### src/rtl/wire_ops_pipe_if.sv
// Handshake and data bundle for the wire_ops_pipe ALU slice: operand stream in,
// result stream out, plus the completed-result counter.
interface wire_ops_pipe_if #(
   parameter int unsigned WIDTH = 8,
   parameter int unsigned CNT_W = 16
);
   logic             in_valid;
   logic             in_ready;
   logic [WIDTH-1:0] a;
   logic [WIDTH-1:0] b;
   logic [2:0]       op;
   logic             out_valid;
   logic             out_ready;
   logic [WIDTH-1:0] y;
   logic             zero;
   logic             carry;
   logic [CNT_W-1:0] done_cnt;

   // The pipeline itself: consumes operands and offers results.
   modport slave (
      input  in_valid, a, b, op, out_ready,
      output in_ready, out_valid, y, zero, carry, done_cnt
   );

   // Whatever drives operands and consumes results around the pipeline.
   modport master (
      output in_valid, a, b, op, out_ready,
      input  in_ready, out_valid, y, zero, carry, done_cnt
   );
endinterface

### src/rtl/wire_ops_pipe.sv
// WIDTH-bit multi-op ALU slice behind a STAGES-deep elastic valid/ready pipeline.
// Each stage advances whenever any stage downstream of it has room, so bubbles
// squeeze out under backpressure and a full pipe still moves one beat per cycle.
module wire_ops_pipe #(
   parameter int unsigned WIDTH  = 8,
   parameter int unsigned STAGES = 2,
   parameter int unsigned CNT_W  = 16
) (
   input  logic              sys_clk,
   input  logic              sys_rst_n,
   input  logic              clr,
   wire_ops_pipe_if.slave    bus
);

   logic [WIDTH:0]   sumWide;
   logic [WIDTH:0]   diffWide;
   logic [WIDTH-1:0] opY;
   logic             opZero;
   logic             opCarry;

   logic [STAGES-1:0] stageAdv;
   logic              advRun;
   logic              inReady;
   logic              accept;
   logic              handoff;

   logic [STAGES-1:0] stageVld_q;
   logic [STAGES-1:0] stageVld_d;
   logic [WIDTH-1:0]  stageY_q [STAGES];
   logic [WIDTH-1:0]  stageY_d [STAGES];
   logic [STAGES-1:0] stageZero_q;
   logic [STAGES-1:0] stageZero_d;
   logic [STAGES-1:0] stageCarry_q;
   logic [STAGES-1:0] stageCarry_d;
   logic [CNT_W-1:0]  doneCnt_q;
   logic [CNT_W-1:0]  doneCnt_d;

   // Operation result and flags, formed from the raw operands ahead of stage 1.
   always_comb begin
      sumWide  = {1'b0, bus.a} + {1'b0, bus.b};
      diffWide = {1'b0, bus.a} - {1'b0, bus.b};
      opY      = '0;
      opCarry  = 1'b0;
      case (bus.op)
         3'd0: opY = bus.a & bus.b;
         3'd1: opY = bus.a | bus.b;
         3'd2: opY = bus.a ^ bus.b;
         3'd3: begin
            opY     = sumWide[WIDTH-1:0];
            opCarry = sumWide[WIDTH];
         end
         3'd4: begin
            opY     = diffWide[WIDTH-1:0];
            opCarry = ~diffWide[WIDTH];
         end
         3'd5: opY = ~bus.a;
         3'd6: opY = bus.a;
         3'd7: opY = bus.b[0] ? bus.a : ~bus.a;
      endcase
      opZero = (opY == '0);
   end

   // Stage k may advance if out_ready is high or any stage at or beyond k is
   // empty; walking from the output backwards accumulates that condition.
   always_comb begin
      advRun   = bus.out_ready;
      stageAdv = '0;
      for (int k = STAGES - 1; k >= 0; k--) begin
         advRun      = advRun | ~stageVld_q[k];
         stageAdv[k] = advRun;
      end
   end

   assign inReady = stageAdv[0] & ~clr;
   assign accept  = bus.in_valid & inReady;
   assign handoff = stageVld_q[STAGES-1] & bus.out_ready;

   // Next-state of each stage: load from the stage behind when advancing, hold
   // otherwise; clr empties every stage but leaves the data alone.
   always_comb begin
      stageVld_d   = stageVld_q;
      stageY_d     = stageY_q;
      stageZero_d  = stageZero_q;
      stageCarry_d = stageCarry_q;
      if (stageAdv[0]) begin
         stageVld_d[0]   = accept;
         stageY_d[0]     = opY;
         stageZero_d[0]  = opZero;
         stageCarry_d[0] = opCarry;
      end
      for (int k = 1; k < STAGES; k++) begin
         if (stageAdv[k]) begin
            stageVld_d[k]   = stageVld_q[k-1];
            stageY_d[k]     = stageY_q[k-1];
            stageZero_d[k]  = stageZero_q[k-1];
            stageCarry_d[k] = stageCarry_q[k-1];
         end
      end
      if (clr) begin
         stageVld_d = '0;
      end
      doneCnt_d = doneCnt_q + CNT_W'(handoff);
   end

   // Pipeline and counter registers; reset discards everything in flight at once.
   always_ff @(posedge sys_clk or negedge sys_rst_n) begin
      if (!sys_rst_n) begin
         stageVld_q   <= '0;
         stageZero_q  <= '0;
         stageCarry_q <= '0;
         doneCnt_q    <= '0;
         for (int k = 0; k < STAGES; k++) begin
            stageY_q[k] <= '0;
         end
      end else begin
         stageVld_q   <= stageVld_d;
         stageY_q     <= stageY_d;
         stageZero_q  <= stageZero_d;
         stageCarry_q <= stageCarry_d;
         doneCnt_q    <= doneCnt_d;
      end
   end

   assign bus.in_ready  = inReady;
   assign bus.out_valid = stageVld_q[STAGES-1];
   assign bus.y         = stageY_q[STAGES-1];
   assign bus.zero      = stageZero_q[STAGES-1];
   assign bus.carry     = stageCarry_q[STAGES-1];
   assign bus.done_cnt  = doneCnt_q;

endmodule

### src/flat_wrapper.sv
// flat-port wrapper written by rule: the top's interface ports become plain ports
module wire_ops_pipe_flat 
#(
   parameter int unsigned WIDTH  = 8,
   parameter int unsigned STAGES = 2,
   parameter int unsigned CNT_W  = 16
)
  (sys_clk, sys_rst_n, clr, bus_in_valid, bus_a, bus_b, bus_op, bus_out_ready, bus_in_ready, bus_out_valid, bus_y, bus_zero, bus_carry, bus_done_cnt);
  wire_ops_pipe_if #(.WIDTH(WIDTH), .CNT_W(CNT_W)) bus_i ();
  input  logic sys_clk;
  input  logic sys_rst_n;
  input  logic clr;
  input wire logic [$bits(bus_i.in_valid)-1:0] bus_in_valid;
  input wire logic [$bits(bus_i.a)-1:0] bus_a;
  input wire logic [$bits(bus_i.b)-1:0] bus_b;
  input wire logic [$bits(bus_i.op)-1:0] bus_op;
  input wire logic [$bits(bus_i.out_ready)-1:0] bus_out_ready;
  output wire logic [$bits(bus_i.in_ready)-1:0] bus_in_ready;
  output wire logic [$bits(bus_i.out_valid)-1:0] bus_out_valid;
  output wire logic [$bits(bus_i.y)-1:0] bus_y;
  output wire logic [$bits(bus_i.zero)-1:0] bus_zero;
  output wire logic [$bits(bus_i.carry)-1:0] bus_carry;
  output wire logic [$bits(bus_i.done_cnt)-1:0] bus_done_cnt;
  assign bus_i.in_valid = bus_in_valid;
  assign bus_i.a = bus_a;
  assign bus_i.b = bus_b;
  assign bus_i.op = bus_op;
  assign bus_i.out_ready = bus_out_ready;
  assign bus_in_ready = bus_i.in_ready;
  assign bus_out_valid = bus_i.out_valid;
  assign bus_y = bus_i.y;
  assign bus_zero = bus_i.zero;
  assign bus_carry = bus_i.carry;
  assign bus_done_cnt = bus_i.done_cnt;
  wire_ops_pipe #(.WIDTH(WIDTH), .STAGES(STAGES), .CNT_W(CNT_W)) u_core (.sys_clk(sys_clk), .sys_rst_n(sys_rst_n), .clr(clr), .bus(bus_i));
endmodule
### config.mk
export PLATFORM = ihp-sg13g2
export DESIGN_NAME = wire_ops_pipe_flat
export DESIGN_NICKNAME = d
export VERILOG_FILES = /design/src/rtl/wire_ops_pipe_if.sv /design/src/rtl/wire_ops_pipe.sv /design/src/flat_wrapper.sv
export SDC_FILE = /design/constraint.sdc
export NUM_CORES = 1
export LEC_CHECK = 0
export BUFFER_PORTS_ARGS = -buffer_cell sg13g2_buf_1
export CORE_ASPECT_RATIO = 1.1
export CORE_MARGIN = 30
export CORE_UTILIZATION = 40
export DETAILED_ROUTE_END_ITERATION = 6
export SYNTH_ARGS = -nofsm -noshare
export SYNTH_HDL_FRONTEND = slang
export SYNTH_SLANG_ARGS = --single-unit
### constraint.sdc
create_clock -name sys_clk -period 1.6 [get_ports sys_clk]
set_clock_uncertainty 0.05 [all_clocks]
set_input_delay 0.24 -clock sys_clk [delete_from_list [all_inputs] [get_ports sys_clk]]
set_output_delay 0.24 -clock sys_clk [all_outputs]
set_load 0.02 [all_outputs]
==> qor.txt, run 1 <==
Critical Path Start Type: flip-flop
Yosys cell types: 31
initial antenna violation count: 0
Longest Clk Path Bufs: 2
Setup WS post-layout: 0.132 ns
Metal4 WL: 426 um
largest net degree at the start of global routing: 9
worst hold start: clr
WHS Path Cells: 2
Clk Latency, worst-skew pair: 0.22 ns
Metal3 wire length: 4470 um
worst vdd ir: 6420 uV
first-pass GRT wire length: 16700 um
Sink Count: 38
fill cell count: 730
Final period util: 91.7%
I/O Buffers: 51
hold_ws: 0.127 ns
sequential element share of the synthesized area: 37.8%
RSZ-0062 raised after global routing: false
share of layout cells above drive strength 1: 6.71%
CP endpoint kind: flip-flop
Iteration-0 DRC Markers: 171
Hold EP: u_core.stageVld_q[1]
area grow syn2layout: 18.8%
Routed Antenna Nets: 0
htree depth: 3
Worst Max-Slew Pin Slew: 0.231 ns
core area: 11900 sq um
Lkg Pwr: 402 nW
most frequent cells in the layout: buf_1, o21ai_1, dfrbpq_1
Hold-fix buffers, CTS: 0
Synth Warn #: 1
Max Freq: 681 MHz
Top Layer Used: Metal5
RR Startpoint: u_core.stageVld_q[1]
# nets final: 481
cell area after synthesis: 4920 sq um
Final Wtd Congestion: 0.529
Crit Path Max Fanout: 5
crit path DAT: 1.52 ns
reg-to-reg slack, setup: 0.13 ns
clock-pin slew on the worst setup and hold paths: 0.04 ns
initial core utilization: 41.3%
flops & latches, synth: 38
DIE AREA: 29200 sq um
Avg Cell Area, Syn: 14.2 sq um
most common cell after layout, fill and taps aside: buf_1
Routed Metal2 length: 5470 um
pre-CTS worst setup slack: -0.130 ns
maxcap violations: 0
root buffer cell: buf_4
PwrDens: 425 nW/um^2
Reg area: 1870 sq um
Num CTS Buffers: 9
chip height: 176 um
Post-Route WL: 10400 um
area of the multi-input gates: 2710 sq um
# rows: 30
DR vias/cell: 5.87
post-route insts no fill: 462
vias in the first global route: 2725
CTS tree: built
minimum clock period: 1.47 ns
Reg2Reg Depth: 9
GRT overflow: 0
Max-slew headroom: 90.8%
Final setup viols: 0
net count after synthesis: 371
via count: 2714
detailed placer's ending HPWL: 8750 um
overall die width: 166 um
Hold Vio Cnt, Final: 0
Synth Instances: 347
RR Endpoint: u_core.bus.done_cnt[15]
WL/cell: 22.5 um
worst endpoint required time: 1.65 ns
Setup CP Type: flip-flop to flip-flop
status: completed
All-Layer GR Usage: 4.84%
DR DRC count: 0
fin. max-slew vios: 0
Hold WC Path Type: primary input to flip-flop
max-fanout violation count: 0
Antenna diodes: 0
drt first pass iters: 4
DP Cell Count: 444
Top-Level Pins: 52
tap cells: 0
[cells by family after synthesis]
family / Yosys count / synth area share, %
mux: 11 / 4.06
simple gates: 120 / 21.0
xor+xnor: 35 / 10.3
buf+inv: 50 / 7.27
compound gates: 93 / 19.5
flops: 38 / 37.8
[repair_timing]
action,CTS,global route
setup buffers,0,2
gates resized for setup,0,3
endpoints found under the setup margin,0,5
[power breakdown]
group | internal (mW) | switching [mW] | total [mW]
Sequential | 1.45 | 0.0606 | 1.51
Clock | 0.245 | 0.214 | 0.459
Combinational | 0.217 | 0.299 | 0.515
Total | 1.91 | 0.573 | 2.48
[critical path, cell delays in order, from the launching register on]
cell      delay (ns)
dfrbpq_1        0.22
nand2_1         0.10
nor3_2          0.12
and4_1          0.20
and2_1          0.11
nand3_1         0.12
nor2_2          0.08
and3_2          0.17
nand3_1         0.09
xnor2_1         0.10
[registers in the layout (all words and copies together), names as in the netlist]
name	flops
u_core.stageY_q	8
u_core.bus.y	8
u_core.bus.done_cnt	16
u_core.stageVld_q	2
u_core.stageCarry_q	2
u_core.stageZero_q	2
[final cells by class]
type / count / share of cell area [%]
inverter: 22 / 2.05
sequential: 38 / 31.9
clock buffer: 14 / 2.86
clock inverter: 2 / 0.186
multi-input combinational: 259 / 46.3
timing repair buffer: 127 / 16.7
[metrics by stage]
step	power [mW]	util, %	setup TNS [ns]	instance area, sq um
detailed placement	2.04	47.4	-0.466	5650
finish	2.48	49.0	0	5840
CTS	2.50	48.9	0	5820
global route	2.60	49.0	0	5840
global placement	2.02	47.4	-0.234	5650
floorplan	1.84	-	0	4920
[Yosys cell counts, drive strengths merged]
cell	n	area share (%)
or4	3	0.89
nor4	3	0.66
inv	22	2.4
xnor2	25	7.4
and3	3	0.77
o21ai	40	7.4
xor2	10	3.0
nor2	33	4.9
and2	4	0.74
a22oi	10	2.2
nand4	1	0.22
dfrbpq	38	38
a21oi	26	5.0
and4	2	0.59
nand2	32	4.7
a221oi	14	4.1
nor2b	7	1.3
mux2	11	4.1
nor3	6	1.3
or2	4	0.77
buf	28	4.8
a21o	3	0.77
nand3	11	2.0
nand2b	10	1.8
or3	1	0.26
[metal layers]
metal / vias to the layer above / global-route usage, %
Metal4: 2 / 0
Metal3: 89 / 7.48
Metal5: - / 0
Metal1: 1446 / -
Metal2: 1177 / 12.5
[how the worst max path moves through the flow]
stage | slack (ns) | to | startpoint | depth (start not counted)
2_1_floorplan | 0.004 | u_core.bus.done_cnt[15] | u_core.stageVld_q[1] | 9
3_3_place_gp | -0.07 | u_core.stageY_q[15] | bus_b[0] | 10
5_1_grt | 0.009 | u_core.bus.done_cnt[15] | u_core.bus.done_cnt[2] | 9
3_5_place_dp | -0.13 | u_core.stageY_q[15] | bus_b[0] | 10
6_report | 0.13 | u_core.bus.done_cnt[15] | u_core.stageVld_q[1] | 9
4_1_cts | 0.07 | u_core.bus.done_cnt[15] | u_core.bus.done_cnt[1] | 9
Power figures use the tool's default switching activity.
==> run 2, diff against run 1 <==
--- a/config.mk
+++ b/config.mk
@@ -7,7 +7,7 @@
 export LEC_CHECK = 0
 export BUFFER_PORTS_ARGS = -buffer_cell sg13g2_buf_1
 export CORE_ASPECT_RATIO = 1.1
-export CORE_MARGIN = 30
+export CORE_MARGIN = 25
 export CORE_UTILIZATION = 40
 export DETAILED_ROUTE_END_ITERATION = 6
 export SYNTH_ARGS = -nofsm -noshare
==> constraint.sdc (replaced) <==
create_clock -name sys_clk -period 1.4 [get_ports sys_clk]
set_clock_uncertainty 0.05 [all_clocks]
set_input_delay 0.21 -clock sys_clk [delete_from_list [all_inputs] [get_ports sys_clk]]
set_output_delay 0.21 -clock sys_clk [all_outputs]
set_load 0.02 [all_outputs]
==> run 2 against run 1 <==
Against the previous run: the run now ends with setup timing unresolved; highest routed layer is now Metal4; clock-buffer cell count did not move; first-iteration DRC count decreased by 3.5%; largest power group unchanged; combinational power increased by 28%.
==> qor.txt, run 2 (synthesis results as in run 1) <==
tap cells: 0 (unchanged)
initial antenna violation count: 0 (unchanged)
Final Cell Area: 6320 sq um (was 5840 sq um)
# nets final: 519 (was 481)
Clk Latency, worst-skew pair: 0.22 ns (about the same)
root buffer cell: buf_4 (unchanged)
first-pass GRT wire length: 16400 um (was 16700 um)
Post-Route WL: 10300 um (was 10400 um)
Iteration-0 DRC Markers: 165 (was 171)
overall die width: 156 um (was 166 um)
minimum clock period: 1.42 ns (was 1.47 ns)
vias in the first global route: 2736 (was 2725)
All-Layer GR Usage: 5.41% (was 4.84%)
# rows: 30 (unchanged)
Final setup viols: 2 (was 0)
largest net degree at the start of global routing: 9 (unchanged)
failing checks: setup timing
Setup WS post-layout: -0.0176 ns (was 0.132 ns)
share of layout cells above drive strength 1: 10.4% (was 6.71%)
PwrDens: 458 nW/um^2 (was 425 nW/um^2)
Top-Level Pins: 52 (unchanged)
Hold Vio Cnt, Final: 0 (unchanged)
Crit Path Max Fanout: 3 (was 5)
most frequent cells in the layout: buf_1, o21ai_1, dfrbpq_1 (unchanged)
Sink Count: 38 (unchanged)
Sw Pwr: 0.663 mW (was 0.573 mW)
combinational power share: 22.9% (was 20.8%)
worst endpoint required time: 1.46 ns (was 1.65 ns)
Setup CP Type: flip-flop to flip-flop (unchanged)
Worst Max-Slew Pin Slew: 0.227 ns (was 0.231 ns)
maxcap violations: 0 (unchanged)
Lkg Pwr: 379 nW (was 402 nW)
most common cell after layout, fill and taps aside: buf_1 (unchanged)
placed instance area: 5890 sq um (was 5650 sq um)
area grow syn2layout: 28.4% (was 18.8%)
Routed Antenna Nets: 0 (unchanged)
Longest Clk Path Bufs: 2 (unchanged)
overall power consumption: 2.89 mW (was 2.48 mW)
worst vdd ir: 3850 uV (was 6420 uV)
RSZ-0062 raised after global routing: true (was false)
crit path DAT: 1.47 ns (was 1.52 ns)
WL/cell: 20.7 um (was 22.5 um)
DIE AREA: 25900 sq um (was 29200 sq um)
GRT overflow: 0 (unchanged)
Sw Share: 22.9% (was 23.1%)
Antenna diodes: 0 (unchanged)
setup TNS: -0.0262 ns (was 0 ns)
Num CTS Buffers: 9 (unchanged)
DR vias/cell: 5.64 (was 5.87)
Internal: 2.23 mW (was 1.91 mW)
via count: 2822 (was 2714)
sequential power share: 59.0% (was 60.7%)
Max Freq: 705 MHz (was 681 MHz)
Clock power frac: 18.1% (was 18.5%)
core area: 11900 sq um (unchanged)
DP Cell Count: 473 (was 444)
Hold-fix buffers, CTS: 0 (unchanged)
detailed placer's ending HPWL: 8500 um (was 8750 um)
post-route insts no fill: 500 (was 462)
drt first pass iters: 4 (unchanged)
CP endpoint kind: flip-flop (unchanged)
fin. max-slew vios: 0 (unchanged)
pre-CTS worst setup slack: -0.286 ns (was -0.130 ns)
max-fanout violation count: 0 (unchanged)
DR DRC count: 0 (unchanged)
Final period util: 101% (was 91.7%)
chip height: 166 um (was 176 um)
status: finished, violations left (was completed)
fill cell count: 713 (was 730)
htree depth: 3 (unchanged)
Final Wtd Congestion: 0.520 (was 0.529)
max FFs per register: 16 (unchanged)
clock-pin slew on the worst setup and hold paths: 0.04 ns (about the same)
initial core utilization: 41.3% (unchanged)
Max-slew headroom: 90.9% (was 90.8%)
Hold WC Path Type: primary input to flip-flop (unchanged)
CTS tree: built (unchanged)
Critical Path Start Type: flip-flop (unchanged)
I/O Buffers: 51 (unchanged)
[run 2: changes by cell type in the layout (fill, tap and decap cells not counted), moves of 3 or more]
cell    delta
buf_2      +6
nor4_1     -3
buf_1     +26
nor4_2     +3
[run 2: path summary, 6_finish.rpt]
check                                        start                 endpoint  slack (ns)  cells past startpoint
setup / recovery            u_core.bus.done_cnt[2]  u_core.bus.done_cnt[15]       -0.02                      9
hold / removal                                 clr     u_core.stageVld_q[0]        0.07                      2
setup reg to reg            u_core.bus.done_cnt[2]  u_core.bus.done_cnt[15]       -0.02                      9
hold reg to reg            u_core.bus.done_cnt[15]  u_core.bus.done_cnt[15]        0.23                      1
max in group asynchronous                sys_rst_n  u_core.bus.done_cnt[13]        0.76                      2
min in group asynchronous                sys_rst_n          u_core.bus.y[0]        0.24                      1
[run 2: worst max-delay path, cell delays in order, from the launching register on]
cell,delay (ns)
dfrbpq_2,0.19
nand3_1,0.13
nor3_2,0.12
and4_1,0.16
and2_1,0.11
nand3_1,0.13
nor2_2,0.08
and3_1,0.15
nand3_1,0.09
xnor2_1,0.10
[run 2: power groups by stage]
stage               sequential [mW]  combinational, mW  clock (mW)
floorplan                      1.77              0.348           0
global placement               1.72              0.626           0
detailed placement             1.73              0.636           0
CTS                            1.71              0.642       0.538
global route                   1.72              0.736       0.583
finish                         1.71              0.661       0.524
[run 2: layout make-up]
type	count	area, sq um	share of cell area [%]
clock buffers	14	167	2.64
clock inverters	2	10.9	0.172
inverters	22	120	1.90
multi-input cells	259	2770	43.8
flip-flops and latches	38	1870	29.6
repair buffers	165	1380	21.9
[run 2: what timing repair did]
item,CTS,global route
pin swaps,2,24
setup buffers,4,8
gates resized for setup,1,22
endpoints found under the hold margin,0,0
setup endpoints to repair,5,10
[run 2: per-stage QoR]
stage	hold slack [ns]	utilization (%)
3_3_place_gp	0.217	49.4
5_1_grt	0.0590	53.0
4_1_cts	0.0700	51.2
6_report	0.0745	53.0
3_5_place_dp	0.223	49.4
2_1_floorplan	0.212	-
[run 2: layer usage]
metal	vias up	global-route usage (%)	wire (um)
Metal2	1216	14.2	5500
Metal3	75	8.08	4390
Metal4	0	0	458
Metal1	1531	-	-
Metal5	-	0	0
==> run 3, diff against run 2 <==
--- a/config.mk
+++ b/config.mk
@@ -6,7 +6,6 @@
 export NUM_CORES = 1
 export LEC_CHECK = 0
 export BUFFER_PORTS_ARGS = -buffer_cell sg13g2_buf_1
-export CORE_ASPECT_RATIO = 1.1
 export CORE_MARGIN = 25
 export CORE_UTILIZATION = 40
 export DETAILED_ROUTE_END_ITERATION = 6
==> run 3 against run 2 <==
Against the previous run: the flow still finishes with violations (setup timing); clock-buffer cell count did not move; power increased by 0.67%; maximum frequency decreased by 1.5%; highest routed layer unchanged; largest power group unchanged; global-route usage rose by 0.094 points; final cell count rose by 1.2%.
==> qor.txt, run 3 (synthesis results as in run 1) <==
Worst Max-Slew Pin Slew: 0.225 ns (was 0.227 ns)
Clk Latency, worst-skew pair: 0.22 ns (about the same)
Num CTS Buffers: 9 (unchanged)
worst hold start: clr (unchanged)
Final period util: 103% (was 101%)
largest net degree at the start of global routing: 9 (unchanged)
slowest cell delay on critical path: 0.19 ns (about the same)
status: finished, violations left (unchanged)
Top-Level Pins: 52 (unchanged)
htree depth: 3 (unchanged)
fin. max-slew vios: 0 (unchanged)
tap cells: 0 (unchanged)
Final Cell Area: 6390 sq um (was 6320 sq um)
Crit Path Max Fanout: 3 (unchanged)
PwrDens: 456 nW/um^2 (was 458 nW/um^2)
DIE AREA: 25900 sq um (about the same)
Setup CP Type: flip-flop to flip-flop (unchanged)
Longest Clk Path Bufs: 2 (unchanged)
WHS Path Cells: 2 (unchanged)
I/O Buffers: 51 (unchanged)
RR Endpoint: u_core.bus.done_cnt[15] (unchanged)
reg-to-reg slack, setup: -0.04 ns (was -0.02 ns)
Final Wtd Congestion: 0.526 (was 0.520)
share of layout cells above drive strength 1: 12.3% (was 10.4%)
Iteration-0 DRC Markers: 160 (was 165)
CTS tree: built (unchanged)
max-fanout violation count: 0 (unchanged)
Reg2Reg Depth: 9 (unchanged)
pre-CTS worst setup slack: -0.307 ns (was -0.286 ns)
Critical Path Start Type: flip-flop (unchanged)
RSZ-0062 raised after global routing: true (unchanged)
crit path DAT: 1.49 ns (was 1.47 ns)
Max Freq: 695 MHz (was 705 MHz)
Hold Vio Cnt, Final: 0 (unchanged)
placed instance area: 6010 sq um (was 5890 sq um)
post-route insts no fill: 506 (was 500)
Metal3 wire length: 4610 um (was 4390 um)
Metal4 WL: 235 um (was 458 um)
worst vdd ir: 4870 uV (was 3850 uV)
minimum clock period: 1.44 ns (was 1.42 ns)
initial antenna violation count: 0 (unchanged)
# rows: 28 (was 30)
root buffer cell: buf_4 (unchanged)
detailed placer's ending HPWL: 8530 um (was 8500 um)
slowest CP cell: dfrbpq_2 (unchanged)
DR DRC count: 0 (unchanged)
Max-slew headroom: 91.0% (was 90.9%)
failing checks: setup timing (unchanged)
clock-pin slew on the worst setup and hold paths: 0.04 ns (about the same)
drt first pass iters: 4 (unchanged)
Final setup viols: 2 (unchanged)
Post-Route WL: 10300 um (about the same)
Sink Count: 38 (unchanged)
Hold EP: u_core.stageVld_q[0] (unchanged)
worst endpoint required time: 1.45 ns (was 1.46 ns)
Lkg Pwr: 367 nW (was 379 nW)
Setup WS post-layout: -0.0395 ns (was -0.0176 ns)
most common cell after layout, fill and taps aside: buf_1 (unchanged)
area grow syn2layout: 29.9% (was 28.4%)
Routed Metal2 length: 5500 um (about the same)
crit path launch: u_core.bus.done_cnt[2] (unchanged)
Antenna diodes: 0 (unchanged)
DP Cell Count: 478 (was 473)
max FFs per register: 16 (unchanged)
Hold WC Path Type: primary input to flip-flop (unchanged)
most frequent cells in the layout: buf_1, o21ai_1, dfrbpq_1 (unchanged)
core area: 11700 sq um (was 11900 sq um)
Routed Antenna Nets: 0 (unchanged)
GRT overflow: 0 (unchanged)
WL/cell: 20.4 um (was 20.7 um)
initial core utilization: 42.1% (was 41.3%)
All-Layer GR Usage: 5.50% (was 5.41%)
DR vias/cell: 5.50 (was 5.64)
# nets final: 525 (was 519)
via count: 2781 (was 2822)
CP cell instances: nand3_1 -> nor3_2 -> and4_1 -> and2_1 -> nand3_1 -> nor2_2 -> and3_2 -> nand3_1 -> xnor2_1 (was nand3_1 -> nor3_2 -> and4_1 -> and2_1 -> nand3_1 -> nor2_2 -> and3_1 -> nand3_1 -> xnor2_1)
RR Startpoint: u_core.bus.done_cnt[2] (unchanged)
maxcap violations: 0 (unchanged)
CP endpoint kind: flip-flop (unchanged)
vias in the first global route: 2834 (was 2736)
overall die width: 161 um (was 156 um)
hold_ws: 0.0926 ns (was 0.0745 ns)
crit-path most repeated cell: nand3_1 (unchanged)
first-pass GRT wire length: 16900 um (was 16400 um)
chip height: 161 um (was 166 um)
[run 3: cell types whose count changed in the layout (fill, tap and decap cells not counted), moves of 3 or more]
cell	before	now
buf_1	146	142
buf_2	14	21
buf_8	3	9
nor4_1	0	3
nor4_2	3	0
[run 3: timing repair]
item | 4_1_cts | 5_1_grt
hold buffers | 0 | 0
setup endpoints to repair | 7 | 13
setup buffers | 13 | 3
resized for setup | 7 | 17
pin swaps | 12 | 27
[run 3: where the power goes]
part | total, mW | internal [mW] | switching, mW
sequential | 1.71 | 1.66 | 0.0510
clock | 0.523 | 0.280 | 0.243
combinational | 0.683 | 0.310 | 0.373
total | 2.91 | 2.25 | 0.666
[run 3: final cells by class]
class | count | area, sq um
timing repair buffer | 171 | 1490
sequential | 38 | 1870
fill | 668 | 5290
multi-input combinational | 259 | 2740
clock buffer | 14 | 167
clock inverter | 2 | 10.9
inverter | 22 | 120
[run 3: per-stage QoR]
stage | total power, mW | utilization (%) | TNS [ns]
after global routing | 3.06 | 54.7 | -0.756
final | 2.91 | 54.7 | -0.0556
after floorplan | 2.12 | - | -0.419
after detailed placement | 2.39 | 51.4 | -1.84
after CTS | 2.92 | 54.0 | -0.0451
after global placement | 2.37 | 51.4 | -1.14
[run 3: worst max path at each step]
stage                     slack [ns]  cells past startpoint                 endpoint
after CTS                      -0.04                      9  u_core.bus.done_cnt[15]
after floorplan                -0.12                      9  u_core.bus.done_cnt[15]
after global placement         -0.22                     10    u_core.stageZero_q[0]
final                          -0.04                      9  u_core.bus.done_cnt[15]
after global routing           -0.14                      9  u_core.bus.done_cnt[15]
after detailed placement       -0.31                     10    u_core.stageZero_q[0]
[run 3: layer usage]
metal / global-route usage (%) / vias up / share of wire, %
Metal3: 8.69 / 47 / 45
Metal2: 13.8 / 1201 / 53
Metal5: 0 / - / 0
Metal4: 0.0869 / 0 / 2.3
Metal1: - / 1533 / -
[run 3: critical path: cells and delay by family, from the launching register on]
family        cells  cell delay (ns)
xor+xnor          1             0.10
flops             1             0.19
simple gates      8             0.98
